## src/rtl/dmem_arbiter_pkg.sv

```systemverilog
// dmem_arb_pkg: shared states, port ids and alignment helpers for the data-memory arbiter
package dmem_arb_pkg;
    typedef enum logic [1:0] {IDLE, ACCESS, RESP} state_t;
    localparam logic PORT_CORE = 1'b0;
    localparam logic PORT_DBG = 1'b1;
    localparam int BYTE_OFF_W = 2;
    localparam logic [BYTE_OFF_W-1:0] WORD_OFF0 = 2'd0;
    function automatic logic is_aligned(input logic [BYTE_OFF_W-1:0] off);
        return off == WORD_OFF0;
    endfunction
endpackage

```

## src/rtl/dmem_arbiter_if.sv

```systemverilog
// dmem_arbiter_if: two requester ports plus the data-memory pins of the arbiter
interface dmem_arbiter_if #(
    parameter int ADDR_W = 9,
    parameter int DATA_W = 32
);
    logic              rq0_valid, rq0_ready, rq0_we;
    logic [ADDR_W-1:0] rq0_addr;
    logic [DATA_W-1:0] rq0_wdata;
    logic              rq1_valid, rq1_ready, rq1_we;
    logic [ADDR_W-1:0] rq1_addr;
    logic [DATA_W-1:0] rq1_wdata;
    logic              rsp0_valid, rsp0_err;
    logic [DATA_W-1:0] rsp0_rdata;
    logic              rsp1_valid, rsp1_err;
    logic [DATA_W-1:0] rsp1_rdata;
    logic              mem_read, mem_write;
    logic [ADDR_W-1:0] mem_addr;
    logic [DATA_W-1:0] mem_wdata, mem_rdata;
    modport slave (
        input  rq0_valid, rq0_we, rq0_addr, rq0_wdata,
        input  rq1_valid, rq1_we, rq1_addr, rq1_wdata,
        input  mem_rdata,
        output rq0_ready, rq1_ready,
        output rsp0_valid, rsp0_err, rsp0_rdata,
        output rsp1_valid, rsp1_err, rsp1_rdata,
        output mem_read, mem_write, mem_addr, mem_wdata
    );
    modport master (
        output rq0_valid, rq0_we, rq0_addr, rq0_wdata,
        output rq1_valid, rq1_we, rq1_addr, rq1_wdata,
        output mem_rdata,
        input  rq0_ready, rq1_ready,
        input  rsp0_valid, rsp0_err, rsp0_rdata,
        input  rsp1_valid, rsp1_err, rsp1_rdata,
        input  mem_read, mem_write, mem_addr, mem_wdata
    );
endinterface

```

## src/rtl/dmem_rr_pick.sv

```systemverilog
// dmem_rr_pick: combinational two-way picker returning a one-hot grant
module dmem_rr_pick
    import dmem_arb_pkg::*;
#(
    parameter bit FIXED_PRIO = 1'b0
) (
    input  logic [1:0] valid,
    input  logic       ptr,
    output logic [1:0] gnt
);
    always_comb begin
        gnt[PORT_CORE] = valid[PORT_CORE] && (!valid[PORT_DBG] || FIXED_PRIO || ptr == PORT_CORE);
        gnt[PORT_DBG] = valid[PORT_DBG] && !gnt[PORT_CORE];
    end
endmodule

```

## src/rtl/dmem_arbiter.sv

```systemverilog
// dmem_arbiter: shares a single-port word memory between core and debug requesters
module dmem_arbiter
    import dmem_arb_pkg::*;
#(
    parameter int ADDR_W = 9,
    parameter int DATA_W = 32,
    parameter bit FIXED_PRIO = 1'b0
) (
    input logic            clk,
    input logic            rst,
    dmem_arbiter_if.slave  bus
);
    state_t state_q, state_d;
    logic ptr_q, ptr_d, port_q, port_d, we_q, we_d, err_q, err_d;
    logic [ADDR_W-1:0] addr_q, addr_d, acc_addr;
    logic [DATA_W-1:0] wdata_q, wdata_d, rdata_q, rdata_d, acc_wdata;
    logic [1:0] gnt;
    logic idle, sel, acc_we, rsp_v, rsp0_v, rsp1_v;

    dmem_rr_pick #(.FIXED_PRIO(FIXED_PRIO)) u_pick (
        .valid({bus.rq1_valid, bus.rq0_valid}),
        .ptr(ptr_q),
        .gnt(gnt)
    );

    assign idle = state_q == IDLE;
    assign sel = gnt[PORT_DBG];
    assign acc_we = sel ? bus.rq1_we : bus.rq0_we;
    assign acc_addr = sel ? bus.rq1_addr : bus.rq0_addr;
    assign acc_wdata = sel ? bus.rq1_wdata : bus.rq0_wdata;

    always_comb begin
        state_d = state_q;
        ptr_d = ptr_q;
        port_d = port_q;
        we_d = we_q;
        err_d = err_q;
        addr_d = addr_q;
        wdata_d = wdata_q;
        rdata_d = (state_q == ACCESS && !we_q) ? bus.mem_rdata : '0;
        case (state_q)
            IDLE: if (|gnt) begin
                port_d = sel;
                we_d = acc_we;
                ptr_d = !sel;
                err_d = !is_aligned(acc_addr[BYTE_OFF_W-1:0]);
                state_d = err_d ? RESP : ACCESS;
                // memory-side address/data only move for accesses that will strobe
                addr_d = err_d ? addr_q : acc_addr;
                wdata_d = err_d ? wdata_q : acc_wdata;
            end
            ACCESS: state_d = RESP;
            default: state_d = IDLE;
        endcase
    end

    always_ff @(posedge clk) begin
        if (rst) begin
            state_q <= IDLE;
            ptr_q <= PORT_CORE;
            port_q <= PORT_CORE;
            we_q <= 1'b0;
            err_q <= 1'b0;
            addr_q <= '0;
            wdata_q <= '0;
            rdata_q <= '0;
        end else begin
            state_q <= state_d;
            ptr_q <= ptr_d;
            port_q <= port_d;
            we_q <= we_d;
            err_q <= err_d;
            addr_q <= addr_d;
            wdata_q <= wdata_d;
            rdata_q <= rdata_d;
        end
    end

    assign rsp_v = state_q == RESP;
    assign rsp0_v = rsp_v && port_q == PORT_CORE;
    assign rsp1_v = rsp_v && port_q == PORT_DBG;
    assign bus.rq0_ready = idle && gnt[PORT_CORE];
    assign bus.rq1_ready = idle && gnt[PORT_DBG];
    assign bus.rsp0_valid = rsp0_v;
    assign bus.rsp1_valid = rsp1_v;
    assign bus.rsp0_err = rsp0_v && err_q;
    assign bus.rsp1_err = rsp1_v && err_q;
    assign bus.rsp0_rdata = rsp0_v ? rdata_q : '0;
    assign bus.rsp1_rdata = rsp1_v ? rdata_q : '0;
    assign bus.mem_read = state_q == ACCESS && !we_q;
    assign bus.mem_write = state_q == ACCESS && we_q;
    assign bus.mem_addr = addr_q;
    assign bus.mem_wdata = wdata_q;
endmodule
```

## src/flat_wrapper.sv

```systemverilog
// flat-port wrapper written by rule: the top's interface ports become plain ports
module dmem_arbiter_flat import dmem_arb_pkg::*;
#(
    parameter int ADDR_W = 9,
    parameter int DATA_W = 32,
    parameter bit FIXED_PRIO = 1'b0
)
  (clk, rst, bus_rq0_valid, bus_rq0_we, bus_rq0_addr, bus_rq0_wdata, bus_rq1_valid, bus_rq1_we, bus_rq1_addr, bus_rq1_wdata, bus_mem_rdata, bus_rq0_ready, bus_rq1_ready, bus_rsp0_valid, bus_rsp0_err, bus_rsp0_rdata, bus_rsp1_valid, bus_rsp1_err, bus_rsp1_rdata, bus_mem_read, bus_mem_write, bus_mem_addr, bus_mem_wdata);
  dmem_arbiter_if #(.ADDR_W(ADDR_W), .DATA_W(DATA_W)) bus_i ();
  input logic clk;
  input logic rst;
  input wire logic [$bits(bus_i.rq0_valid)-1:0] bus_rq0_valid;
  input wire logic [$bits(bus_i.rq0_we)-1:0] bus_rq0_we;
  input wire logic [$bits(bus_i.rq0_addr)-1:0] bus_rq0_addr;
  input wire logic [$bits(bus_i.rq0_wdata)-1:0] bus_rq0_wdata;
  input wire logic [$bits(bus_i.rq1_valid)-1:0] bus_rq1_valid;
  input wire logic [$bits(bus_i.rq1_we)-1:0] bus_rq1_we;
  input wire logic [$bits(bus_i.rq1_addr)-1:0] bus_rq1_addr;
  input wire logic [$bits(bus_i.rq1_wdata)-1:0] bus_rq1_wdata;
  input wire logic [$bits(bus_i.mem_rdata)-1:0] bus_mem_rdata;
  output wire logic [$bits(bus_i.rq0_ready)-1:0] bus_rq0_ready;
  output wire logic [$bits(bus_i.rq1_ready)-1:0] bus_rq1_ready;
  output wire logic [$bits(bus_i.rsp0_valid)-1:0] bus_rsp0_valid;
  output wire logic [$bits(bus_i.rsp0_err)-1:0] bus_rsp0_err;
  output wire logic [$bits(bus_i.rsp0_rdata)-1:0] bus_rsp0_rdata;
  output wire logic [$bits(bus_i.rsp1_valid)-1:0] bus_rsp1_valid;
  output wire logic [$bits(bus_i.rsp1_err)-1:0] bus_rsp1_err;
  output wire logic [$bits(bus_i.rsp1_rdata)-1:0] bus_rsp1_rdata;
  output wire logic [$bits(bus_i.mem_read)-1:0] bus_mem_read;
  output wire logic [$bits(bus_i.mem_write)-1:0] bus_mem_write;
  output wire logic [$bits(bus_i.mem_addr)-1:0] bus_mem_addr;
  output wire logic [$bits(bus_i.mem_wdata)-1:0] bus_mem_wdata;
  assign bus_i.rq0_valid = bus_rq0_valid;
  assign bus_i.rq0_we = bus_rq0_we;
  assign bus_i.rq0_addr = bus_rq0_addr;
  assign bus_i.rq0_wdata = bus_rq0_wdata;
  assign bus_i.rq1_valid = bus_rq1_valid;
  assign bus_i.rq1_we = bus_rq1_we;
  assign bus_i.rq1_addr = bus_rq1_addr;
  assign bus_i.rq1_wdata = bus_rq1_wdata;
  assign bus_i.mem_rdata = bus_mem_rdata;
  assign bus_rq0_ready = bus_i.rq0_ready;
  assign bus_rq1_ready = bus_i.rq1_ready;
  assign bus_rsp0_valid = bus_i.rsp0_valid;
  assign bus_rsp0_err = bus_i.rsp0_err;
  assign bus_rsp0_rdata = bus_i.rsp0_rdata;
  assign bus_rsp1_valid = bus_i.rsp1_valid;
  assign bus_rsp1_err = bus_i.rsp1_err;
  assign bus_rsp1_rdata = bus_i.rsp1_rdata;
  assign bus_mem_read = bus_i.mem_read;
  assign bus_mem_write = bus_i.mem_write;
  assign bus_mem_addr = bus_i.mem_addr;
  assign bus_mem_wdata = bus_i.mem_wdata;
  dmem_arbiter #(.ADDR_W(ADDR_W), .DATA_W(DATA_W), .FIXED_PRIO(FIXED_PRIO)) u_core (.clk(clk), .rst(rst), .bus(bus_i));
endmodule
```

## config.mk

```make
export PLATFORM = asap7
export DESIGN_NAME = dmem_arbiter_flat
export DESIGN_NICKNAME = d
export VERILOG_FILES = /design/src/rtl/dmem_arbiter_pkg.sv /design/src/rtl/dmem_arbiter_if.sv /design/src/rtl/dmem_rr_pick.sv /design/src/rtl/dmem_arbiter.sv /design/src/flat_wrapper.sv
export SDC_FILE = /design/constraint.sdc
export NUM_CORES = 1
export LEC_CHECK = 0
export ABC_AREA = 1
export ABC_CLOCK_PERIOD_IN_PS = 250
export BUFFER_PORTS_ARGS = -buffer_cell BUFx2_ASAP7_75t_R
export CORE_MARGIN = 2
export CORE_UTILIZATION = 40
export CORNER = BC
export CTS_CLUSTER_DIAMETER = 20
export DETAILED_ROUTE_END_ITERATION = 16
export PLACE_DENSITY = 0.7
export SLEW_MARGIN = 30
export SYNTH_ARGS = -nofsm -noshare
export SYNTH_HDL_FRONTEND = slang
export SYNTH_SLANG_ARGS = --single-unit
```

## constraint.sdc

```tcl
# times in ps, capacitances in fF
create_clock -name clk -period 250 [get_ports clk]
set_input_delay 37.5 -clock clk [delete_from_list [all_inputs] [get_ports clk]]
set_output_delay 37.5 -clock clk [all_outputs]
set_load 1 [all_outputs]
```

* Word-level counts from Yosys, hierarchy flattened
Index checks and enable logic that the tools add are counted.
Word-level totals: bits in registers 79, latch bits 0, bits in writable memories 0, bits in read-only memories 0, bits of input ports 120, output and inout bits 113, logic and storage cells 44, memories 0
Operators by class: add/subtract/negate cells 0, multiply operators 0, divide/modulo/power cells 0, $lt $le $gt $ge 0, equal/unequal tests 3, shifts and indexed selects 0, mux-type cells 8, bitwise operators 3, reductions and logical operators 22
Operator list (count):
- 32-bit 2-to-1 mux | 3
- 1-bit logical AND | 10
- 9-bit 2-to-1 mux | 1
- 1-bit logical NOT | 5
- 2-bit logical NOT | 2
- 2-bit 2-to-1 mux | 2
- 2-bit one-hot mux with 2 select lines | 1
- 2-bit OR reduction | 2
- 1-bit inverter | 3
- 3-bit AND reduction | 1
- 2-bit by 1-bit == test with 1-bit output (second input constant) | 1
- 2-bit == test (second input constant) | 1
- 2-bit != test (second input constant) | 1
- 2-bit AND reduction | 1
- 1-bit logical OR | 1
- 1-bit 2-to-1 mux | 1

* Logic depth before layout (Yosys ltp)
Gate-level depths: netlist of run 1.
depth after elaboration 10, mapped depth 9, mapped depth without buffers 7

* Hierarchy
A second synthesis of run 1 with hierarchy kept.
Second synthesis, totals: cells, all modules 571, area, all modules 65.712 µm²
By module, submodules not included:
- dmem_arbiter | instances 1, cells each 566, area each 65.318 µm², sequential area each 23.036 µm²
- dmem_rr_pick | instances 1, cells each 5, area each 0.394 µm², sequential area each 0.000 µm²

* Worst setup path before layout of run 1
Ideal clock, no wire load.
kind flip-flop to flip-flop, from reg u_core.state_q[0], to reg u_core.wdata_q[21], in the netlist u_core.bus.mem_wdata[21], setup time 15.4 ps, data arrival time 161.3 ps, data required time 234.6 ps, slack 73.3 ps, stages on the path, launching flop included 8, buffers on the path 1, period minus slack after synthesis 176.7 ps, cells stage by stage DFFHQNx1 AND2x2 NAND2x2 AOI21x1 INVx3 BUFx6f NOR2x1 NOR2x1
On the way: cells in the longest elaborated chain, start to end 2
Ends and longest elaborated chain:
- start, declared | RTL line dmem_arbiter.sv:13 | state_t state_q, state_d;
- start signal, assigned | RTL line dmem_arbiter.sv:68 | state_q <= state_d;
- 2-bit logical NOT | RTL line dmem_arbiter.sv:41 | case (state_q)
- 3-bit AND reduction (no source line)
- end signal, assigned | RTL line dmem_arbiter.sv:74 | wdata_q <= wdata_d;
- end, declared | RTL line dmem_arbiter.sv:16 | logic [DATA_W-1:0] wdata_q, wdata_d, rdata_q, rdata_d, acc_wdata;
No other way between the ends. A chain may end at the register's enable or synchronous reset.

* Worst setup path after layout of run 1
from reg u_core.state_q[1], to out bus_rsp1_rdata[3]
On the way: cells in the longest elaborated chain, start to end 3
Ends and longest elaborated chain:
- 2-bit == test | RTL line dmem_arbiter.sv:79 | assign rsp_v = state_q == RESP;
- 1-bit logical AND | RTL line dmem_arbiter.sv:81 | assign rsp1_v = rsp_v && port_q == PORT_DBG;
- 32-bit 2-to-1 mux | RTL line dmem_arbiter.sv:89 | assign bus.rsp1_rdata = rsp1_v ? rdata_q : '0;
- end, declared | RTL line flat_wrapper.sv:28 | output wire logic [$bits(bus_i.rsp1_rdata)-1:0] bus_rsp1_rdata;
No other way between the ends.

==> results by group, run 1 <==
Global routing
  – Global-route usage over all layers: 0.0708
  – M4 GRT Util: 0.0586
  – GR Util M3: 0.111
  – Global-route wire length before repair: 2.47 mm
  – GRT overflow: 0
  – Largest net degree at the start of global routing: 82
  – Vias in the first global route: between 4000 and 5000
  – M2 usage: 0.148
  – Most Crowded Layer GR: M2

Worst setup path
  – Reg-to-Reg Start: u_core.ptr_q$_SDFFE_PP0P_
  – Setup CP Type: reg -> out
  – CP Data Required Time: between 200 and 250 ps
  – Worst path max stage delay: roughly 43 ps
  – Reg2reg end: u_core.bus.mem_wdata[25]$_SDFFE_PP0P_
  – R2R cell count: 6
  – Critical path cell sequence: INVx1 > AND3x1 > BUFx3 > AND2x2 > BUFx2
  – Crit. Startpoint: u_core.state_q[1]$_SDFFE_PP0P_
  – R2R Setup Slk: around 23 ps
  – Critical Path AT: a little under 200 ps
  – Crit-path slowest cell: DFFHQNx1
  – Crit. End Element: primary output
  – Setup crit start kind: flop
  – Crit Path Max Fanout: 34

Synthesis
  – Compound-Gate Fraction of Synth Area: 0.172
  – Async SR Flop Fraction: 0
  – Synthesized area per cell: around 0.11 sq um
  – Seq/Total Area, Yosys: 0.367
  – Syn_nets: roughly 690
  – Largest family of logic cells by synthesized area: simple AND/OR/NAND/NOR gates
  – Simple-gate share of the synthesized area: 0.331
  – Adder-Cell Fraction of Synth Area: 0
  – Number of synthesized register bits: 79
  – Post-synthesis cell count: about 570
  – Post-Syn Area: 62.7 sq um
  – Synth warn: 1
  – XOR/XNOR share of the synthesized area: 0
  – Distinct cells, synth: 18
  – Top FF cell, synth: DFFHQNx1

STA
  – FMAX: approximately 4.3 GHz
  – Slew Limit Headroom: 0.352
  – Fin. max-slew vios: 0
  – Setup Skew: about 2.6 ps
  – Setup violations, final: 0
  – Final period util: 0.933
  – Setup tns final: 0 ps
  – Worst slew pin tran: slightly above 200 ps
  – Unrepaired setup endpoints after global routing: no
  – Fin crit period: 233 ps
  – Fin. Hold Viols: 0

Power
  – Power density cells: between 10000 and 15000 nW/um^2
  – Leak: around 53 nW
  – Max IR drop VDD: approximately 4300 uV

Cells and area
  – Diode count: 0
  – Nets: approximately 940
  – Final Util: 0.565
  – P&R area growth vs syn: 36.0%
  – Proportion of layout cells with a drive suffix above 1: 0.451

Min path
  – Min-Delay Endpoint: u_core.state_q[1]$_SDFFE_PP0P_
  – HP Start: rst
  – Worst Hold Depth: 2
  – Worst min-delay path class: in -> reg

Clock network
  – Worst-path clk slew: 20 ps
  – Longest Clk Path Bufs: 2
  – TritonCTS clock tree: done
  – Worst skew pair latency: about 47 ps
  – # resized after CTS: 0
  – Postcts setup bufs: 0
  – Num CTS Buffers: 9
  – H-tree levels: 3
  – CTS root buf: BUFx4
  – Sink Count: 79

Place
  – Hpwl dp: 1.38 mm
  – Port Buf Inserts: around 230
  – Gpl congestion: about 0.55

Drt
  – Initial drt markers: 39
  – DR WL M3: about 570 um
  – Final wirelength: around 1.6 mm
  – Routed Antenna Nets: 0
  – WL M4: roughly 300 um
  – Vias per cell: approximately 5.4
  – Via Count: 4908
  – Drt drc: 0
  – WL M2: between 600 and 700 um
  – Wire per inst: 1.78 um
  – Initial DRT Pass Iterations: 4

Die
  – Core box area: between 150 and 200 sq um
  – Die area: between 200 and 300 sq um
  – Initial core utilization: 0.416
  – Top Ports: between 200 and 250
  – Row count: 45
  – Die X: roughly 17 um
  – Die height: 16.5 um

Outcome
  – Outcome: completed

Flow run
  – Max-cap violations: 0
[cells in the mapped netlist (2+ instances only)]
master / count / share of area
BUFx2: 29 / 0.034
NOR2x1: 76 / 0.11
AND3x1: 34 / 0.047
BUFx6f: 3 / 0.0070
INVx1: 123 / 0.086
OA21x2: 3 / 0.0049
AND2x2: 72 / 0.10
NAND2x1: 51 / 0.071
AOI211x1: 2 / 0.0056
OAI21x1: 79 / 0.15
AOI21x1: 7 / 0.013
NAND2x2: 2 / 0.0046
DFFHQNx1: 79 / 0.37
[report_power, final]
group / total [W] / internal, W / switching, W
clock: 0.000352 / 0.000171 / 0.000181
sequential: 0.000521 / 0.000512 / 0.00000888
combinational: 0.000283 / 0.000123 / 0.000160
total: 0.00116 / 0.000806 / 0.000350
[critical path, delay by kind of cell (launching register included)]
family	cells	cell delay, ps
buffers and inverters	3	56
DFF	1	43
and+or+nand+nor	2	40
[what timing repair did]
item                       CTS  global route
setup endpoints to repair    0             0
hold endpoints to repair    32             0
hold buffers                32             0
[routing by layer]
layer,part of all wire,vias up
M2,0.38,2329
M3,0.35,326
M4,0.19,83
M7,0,-
M1,-,2170
M5,0.082,0
M6,0,0
[placed cells by master (no fill, tap or decap)]
master	synthesis	layout
AOI21x1	7	7
BUFx3	1	5
INVx2	1	2
NOR2x1	76	76
AOI211x1	2	2
AND2x2	72	72
AND3x1	34	34
NAND2x2	2	2
INVx5	0	1
INVx6	0	2
BUFx6f	3	3
BUFx2	29	264
BUFx4f	0	2
OAI21x1	79	79
OR2x2	1	1
AO21x1	1	1
NAND2x1	51	51
INVx3	1	2
OA21x2	3	3
INVx1	123	122
BUFx24	0	2
BUFx4	0	9
DFFHQNx1	79	79
[state kept, by name, indices dropped and copies added, names as in the netlist]
signal / count
u_core.bus.mem_addr: 9
u_core.bus.mem_wdata: 32
u_core.err_q: 1
u_core.port_q: 1
u_core.ptr_q: 1
u_core.rdata_q: 32
u_core.state_q: 2
u_core.we_q: 1
[how the worst max path moves through the flow]
stage                                                  endpoint  slack (ps)
final                                         bus_rsp1_rdata[3]          17
after global placement     u_core.bus.mem_wdata[0]$_SDFFE_PP0P_          44
after floorplan           u_core.bus.mem_wdata[21]$_SDFFE_PP0P_          73
after global routing                          bus_rsp1_rdata[3]          10
after detailed placement    u_core.bus.mem_addr[7]$_SDFFE_PP0P_          42
after CTS                                     bus_rsp1_rdata[4]          17
[through the flow]
step           total power, W  hold WS [ps]  setup slack, ps  instance area [sq um]  std cells
6_report              0.00116          6.23             16.8                   85.3        911
3_3_place_gp         0.000808          37.0             44.2                   80.9        863
4_1_cts               0.00116          4.95             17.3                   85.3        911
3_5_place_dp         0.000811          37.2             41.7                   80.9        863
5_1_grt               0.00119          4.43             9.62                   85.3        911
2_1_floorplan        0.000726          35.8             73.3                   62.7        565
[cell families (layout without fill, tap and decap cells)]
kind of cell | after synthesis | after routing
buf+inv | 158 | 414
flops | 79 | 79
compound gates | 92 | 92
simple gates | 236 | 236
[layout make-up]
cell class / count / area [sq um]
clock buffer: 12 / 1.59
timing repair buffer: 273 / 20.6
sequential: 79 / 23.0
inverter: 125 / 5.53
fill: 808 / 65.6
clock inverter: 4 / 0.408
tap: 90 / 2.62
multi-input combinational: 328 / 31.5
Power figures use the tool's default switching activity.
==> run 2: changes to the inputs <==
- CAP_MARGIN: unset -> 10
- CORE_MARGIN: 2 -> 1.2
==> run 2 against run 1 <==
  * Sequential share of layout area about the same
  * Die area fell by 18%
  * Hold slack got worse by 0.31 ps
  * Sequential cell count is the same
  * First-iteration DRC count is 72% higher
  * Critical path depth unchanged
  * Design area increased by 0.10%
  * Via count grew 0.29%
  * Sequential power barely moved
  * Power decreased by 1.5%
  * Global-route usage increased by 0.75 points
  * Count of clock-buffer cells in the layout did not move
  * Critical endpoint is now bus_rsp1_rdata[5]
==> results by group, run 2 (synthesis results as in run 1) <==
Die
  – Die area: 223 sq um (was 273 sq um)
  – Top Ports: 233 (unchanged)
  – Row count: 45 (unchanged)
  – Die height: 14.9 um (was 16.5 um)
  – Initial core utilization: 0.414 (was 0.416)
  – Core box area: 152 sq um (was 151 sq um)
  – Die X: 14.9 um (was 16.5 um)

Cells and area
  – Commonest non-fill, non-tap cell in the layout: BUFx2 (unchanged)
  – P&R area growth vs syn: 36.1% (was 36.0%)
  – Commonest cells after routing, fill and taps aside: 264 x BUFx2, 122 x INVx1, 79 x OAI21x1, 79 x DFFHQNx1, 76 x NOR2x1 (unchanged)
  – Non-filler cells, final: 912 (was 911)
  – # fillers: 790 (was 808)
  – Diode count: 0 (unchanged)
  – Nets: 937 (was 936)
  – Proportion of layout cells with a drive suffix above 1: 0.451 (about the same)
  – Final Cell Area: 85.4 sq um (was 85.3 sq um)

STA
  – Setup Skew: 2.33 ps (was 2.62 ps)
  – FMAX: 4.32 GHz (was 4.29 GHz)
  – Worst slew pin tran: 194 ps (was 207 ps)
  – Unrepaired setup endpoints after global routing: no (unchanged)
  – Final period util: 0.926 (was 0.933)
  – Hold_ws: 5.92 ps (was 6.23 ps)
  – Fin. Hold Viols: 0 (unchanged)
  – Fin. max-slew vios: 0 (unchanged)
  – Setup tns final: 0 ps (unchanged)
  – Slew Limit Headroom: 0.393 (was 0.352)
  – Fin crit period: 232 ps (was 233 ps)
  – Setup violations, final: 0 (unchanged)

Drt
  – Initial DRT Pass Iterations: 4 (unchanged)
  – Routed Antenna Nets: 0 (unchanged)
  – Initial drt markers: 67 (was 39)
  – Vias per cell: 5.40 (was 5.39)
  – Wire per inst: 1.55 um (was 1.78 um)
  – Final wirelength: 1.42 mm (was 1.62 mm)
  – Drt drc: 0 (unchanged)
  – Via Count: 4922 (was 4908)

Clock network
  – CTS root buf: BUFx4 (unchanged)
  – Postcts setup bufs: 0 (unchanged)
  – Worst-path clk slew: 18 ps (was 20 ps)
  – TritonCTS clock tree: done (unchanged)
  – # resized after CTS: 0 (unchanged)
  – Sink Count: 79 (unchanged)
  – Longest Clk Path Bufs: 2 (unchanged)
  – Worst skew pair latency: 46 ps (was 47 ps)
  – CTS Hold Buffers Added: 32 (unchanged)
  – H-tree levels: 3 (unchanged)
  – Num CTS Buffers: 9 (unchanged)

Global routing
  – GRT overflow: 0 (unchanged)
  – Largest net degree at the start of global routing: 82 (unchanged)
  – Global-route wire length before repair: 2.30 mm (was 2.47 mm)
  – Vias in the first global route: 4821 (was 4936)
  – Global-route usage over all layers: 0.0783 (was 0.0708)

Worst setup path
  – Critical Path AT: 194 ps (was 196 ps)
  – Setup CP Type: reg -> out (unchanged)
  – Setup crit start kind: flop (unchanged)
  – Crit Path Max Fanout: 34 (unchanged)
  – CP Data Required Time: 213 ps (about the same)
  – Crit. End Element: primary output (unchanged)

Place
  – Hpwl dp: 1.17 mm (was 1.38 mm)
  – Gpl congestion: 0.555 (was 0.549)
  – DP Cell Count: 864 (was 863)
  – Placed inst area: 81.2 sq um (was 80.9 sq um)
  – Port Buf Inserts: 232 (unchanged)

Power
  – Max IR drop VDD: 3980 uV (was 4290 uV)
  – Net Sw Power: 0.000335 W (was 0.000350 W)
  – Power, Total: 0.00114 W (was 0.00116 W)
  – Switching share of power: 0.295 (was 0.303)
  – Leak: 52.8 nW (about the same)
  – Flop pwr share: 0.458 (was 0.450)
  – Int Power: 0.000803 W (was 0.000806 W)
  – Logic pwr share: 0.249 (was 0.245)
  – Power density cells: 13300 nW/um^2 (was 13600 nW/um^2)
  – Clk pwr share: 0.293 (was 0.304)

Outcome
  – Outcome: completed (unchanged)

Min path
  – Worst min-delay path class: in -> reg (unchanged)

Flow run
  – Max-cap violations: 0 (unchanged)
-- run 2: area by class of cell --
| class | instances | area, sq um | share of cell area |
|---|---|---|---|
| multi-input combinational | 328 | 31.5 | 0.369 |
| sequential | 79 | 23.0 | 0.270 |
| timing repair buffer | 274 | 20.8 | 0.243 |
| inverter | 125 | 5.53 | 0.0647 |
| tap | 90 | 2.62 | 0.0307 |
| clock buffer | 12 | 1.59 | 0.0186 |
| clock inverter | 4 | 0.292 | 0.00342 |
-- run 2: critical path, stage by stage, from the launching register on --
cell	delay (ps)
DFFHQNx1	42
INVx1	14
AND3x1	20
BUFx3	30
AND2x2	20
BUFx2	14
-- run 2: layer usage --
metal | vias up | part of all wire | track usage | routed length (um)
M2 | 2327 | 0.41 | 0.176 | 578
M1 | 2172 | - | - | -
M4 | 82 | 0.16 | 0.0510 | 225
M5 | 0 | 0.059 | 0.0346 | 83
M6 | 0 | 0 | 0 | 0
M7 | - | 0 | 0 | 0
M3 | 341 | 0.37 | 0.127 | 528
-- run 2: metrics by stage --
step                setup slack (ps)   util
finish                          18.5  0.563
global route                    8.61  0.563
CTS                             18.7  0.563
detailed placement              48.1  0.535
global placement                51.3  0.535
floorplan                       73.3      -
-- run 2: path summary, 6_finish.rpt --
check	startpoint	end	slack, ps	cells past startpoint
setup / recovery	u_core.state_q[1]$_SDFFE_PP0P_	bus_rsp1_rdata[5]	18	5
hold / removal	rst	u_core.bus.mem_wdata[28]$_SDFFE_PP0P_	6	2
setup reg to reg	u_core.ptr_q$_SDFFE_PP0P_	u_core.bus.mem_wdata[19]$_SDFFE_PP0P_	27	6
hold reg to reg	u_core.bus.mem_addr[0]$_SDFFE_PP0P_	u_core.bus.mem_addr[0]$_SDFFE_PP0P_	38	1
-- run 2: power by group through the flow --
stage,logic (W),clock network [W],registers [W]
finish,0.000283,0.000334,0.000521
global route,0.000299,0.000354,0.000522
CTS,0.000284,0.000340,0.000521
detailed placement,0.000272,0,0.000539
global placement,0.000269,0,0.000539
floorplan,0.000188,0,0.000538
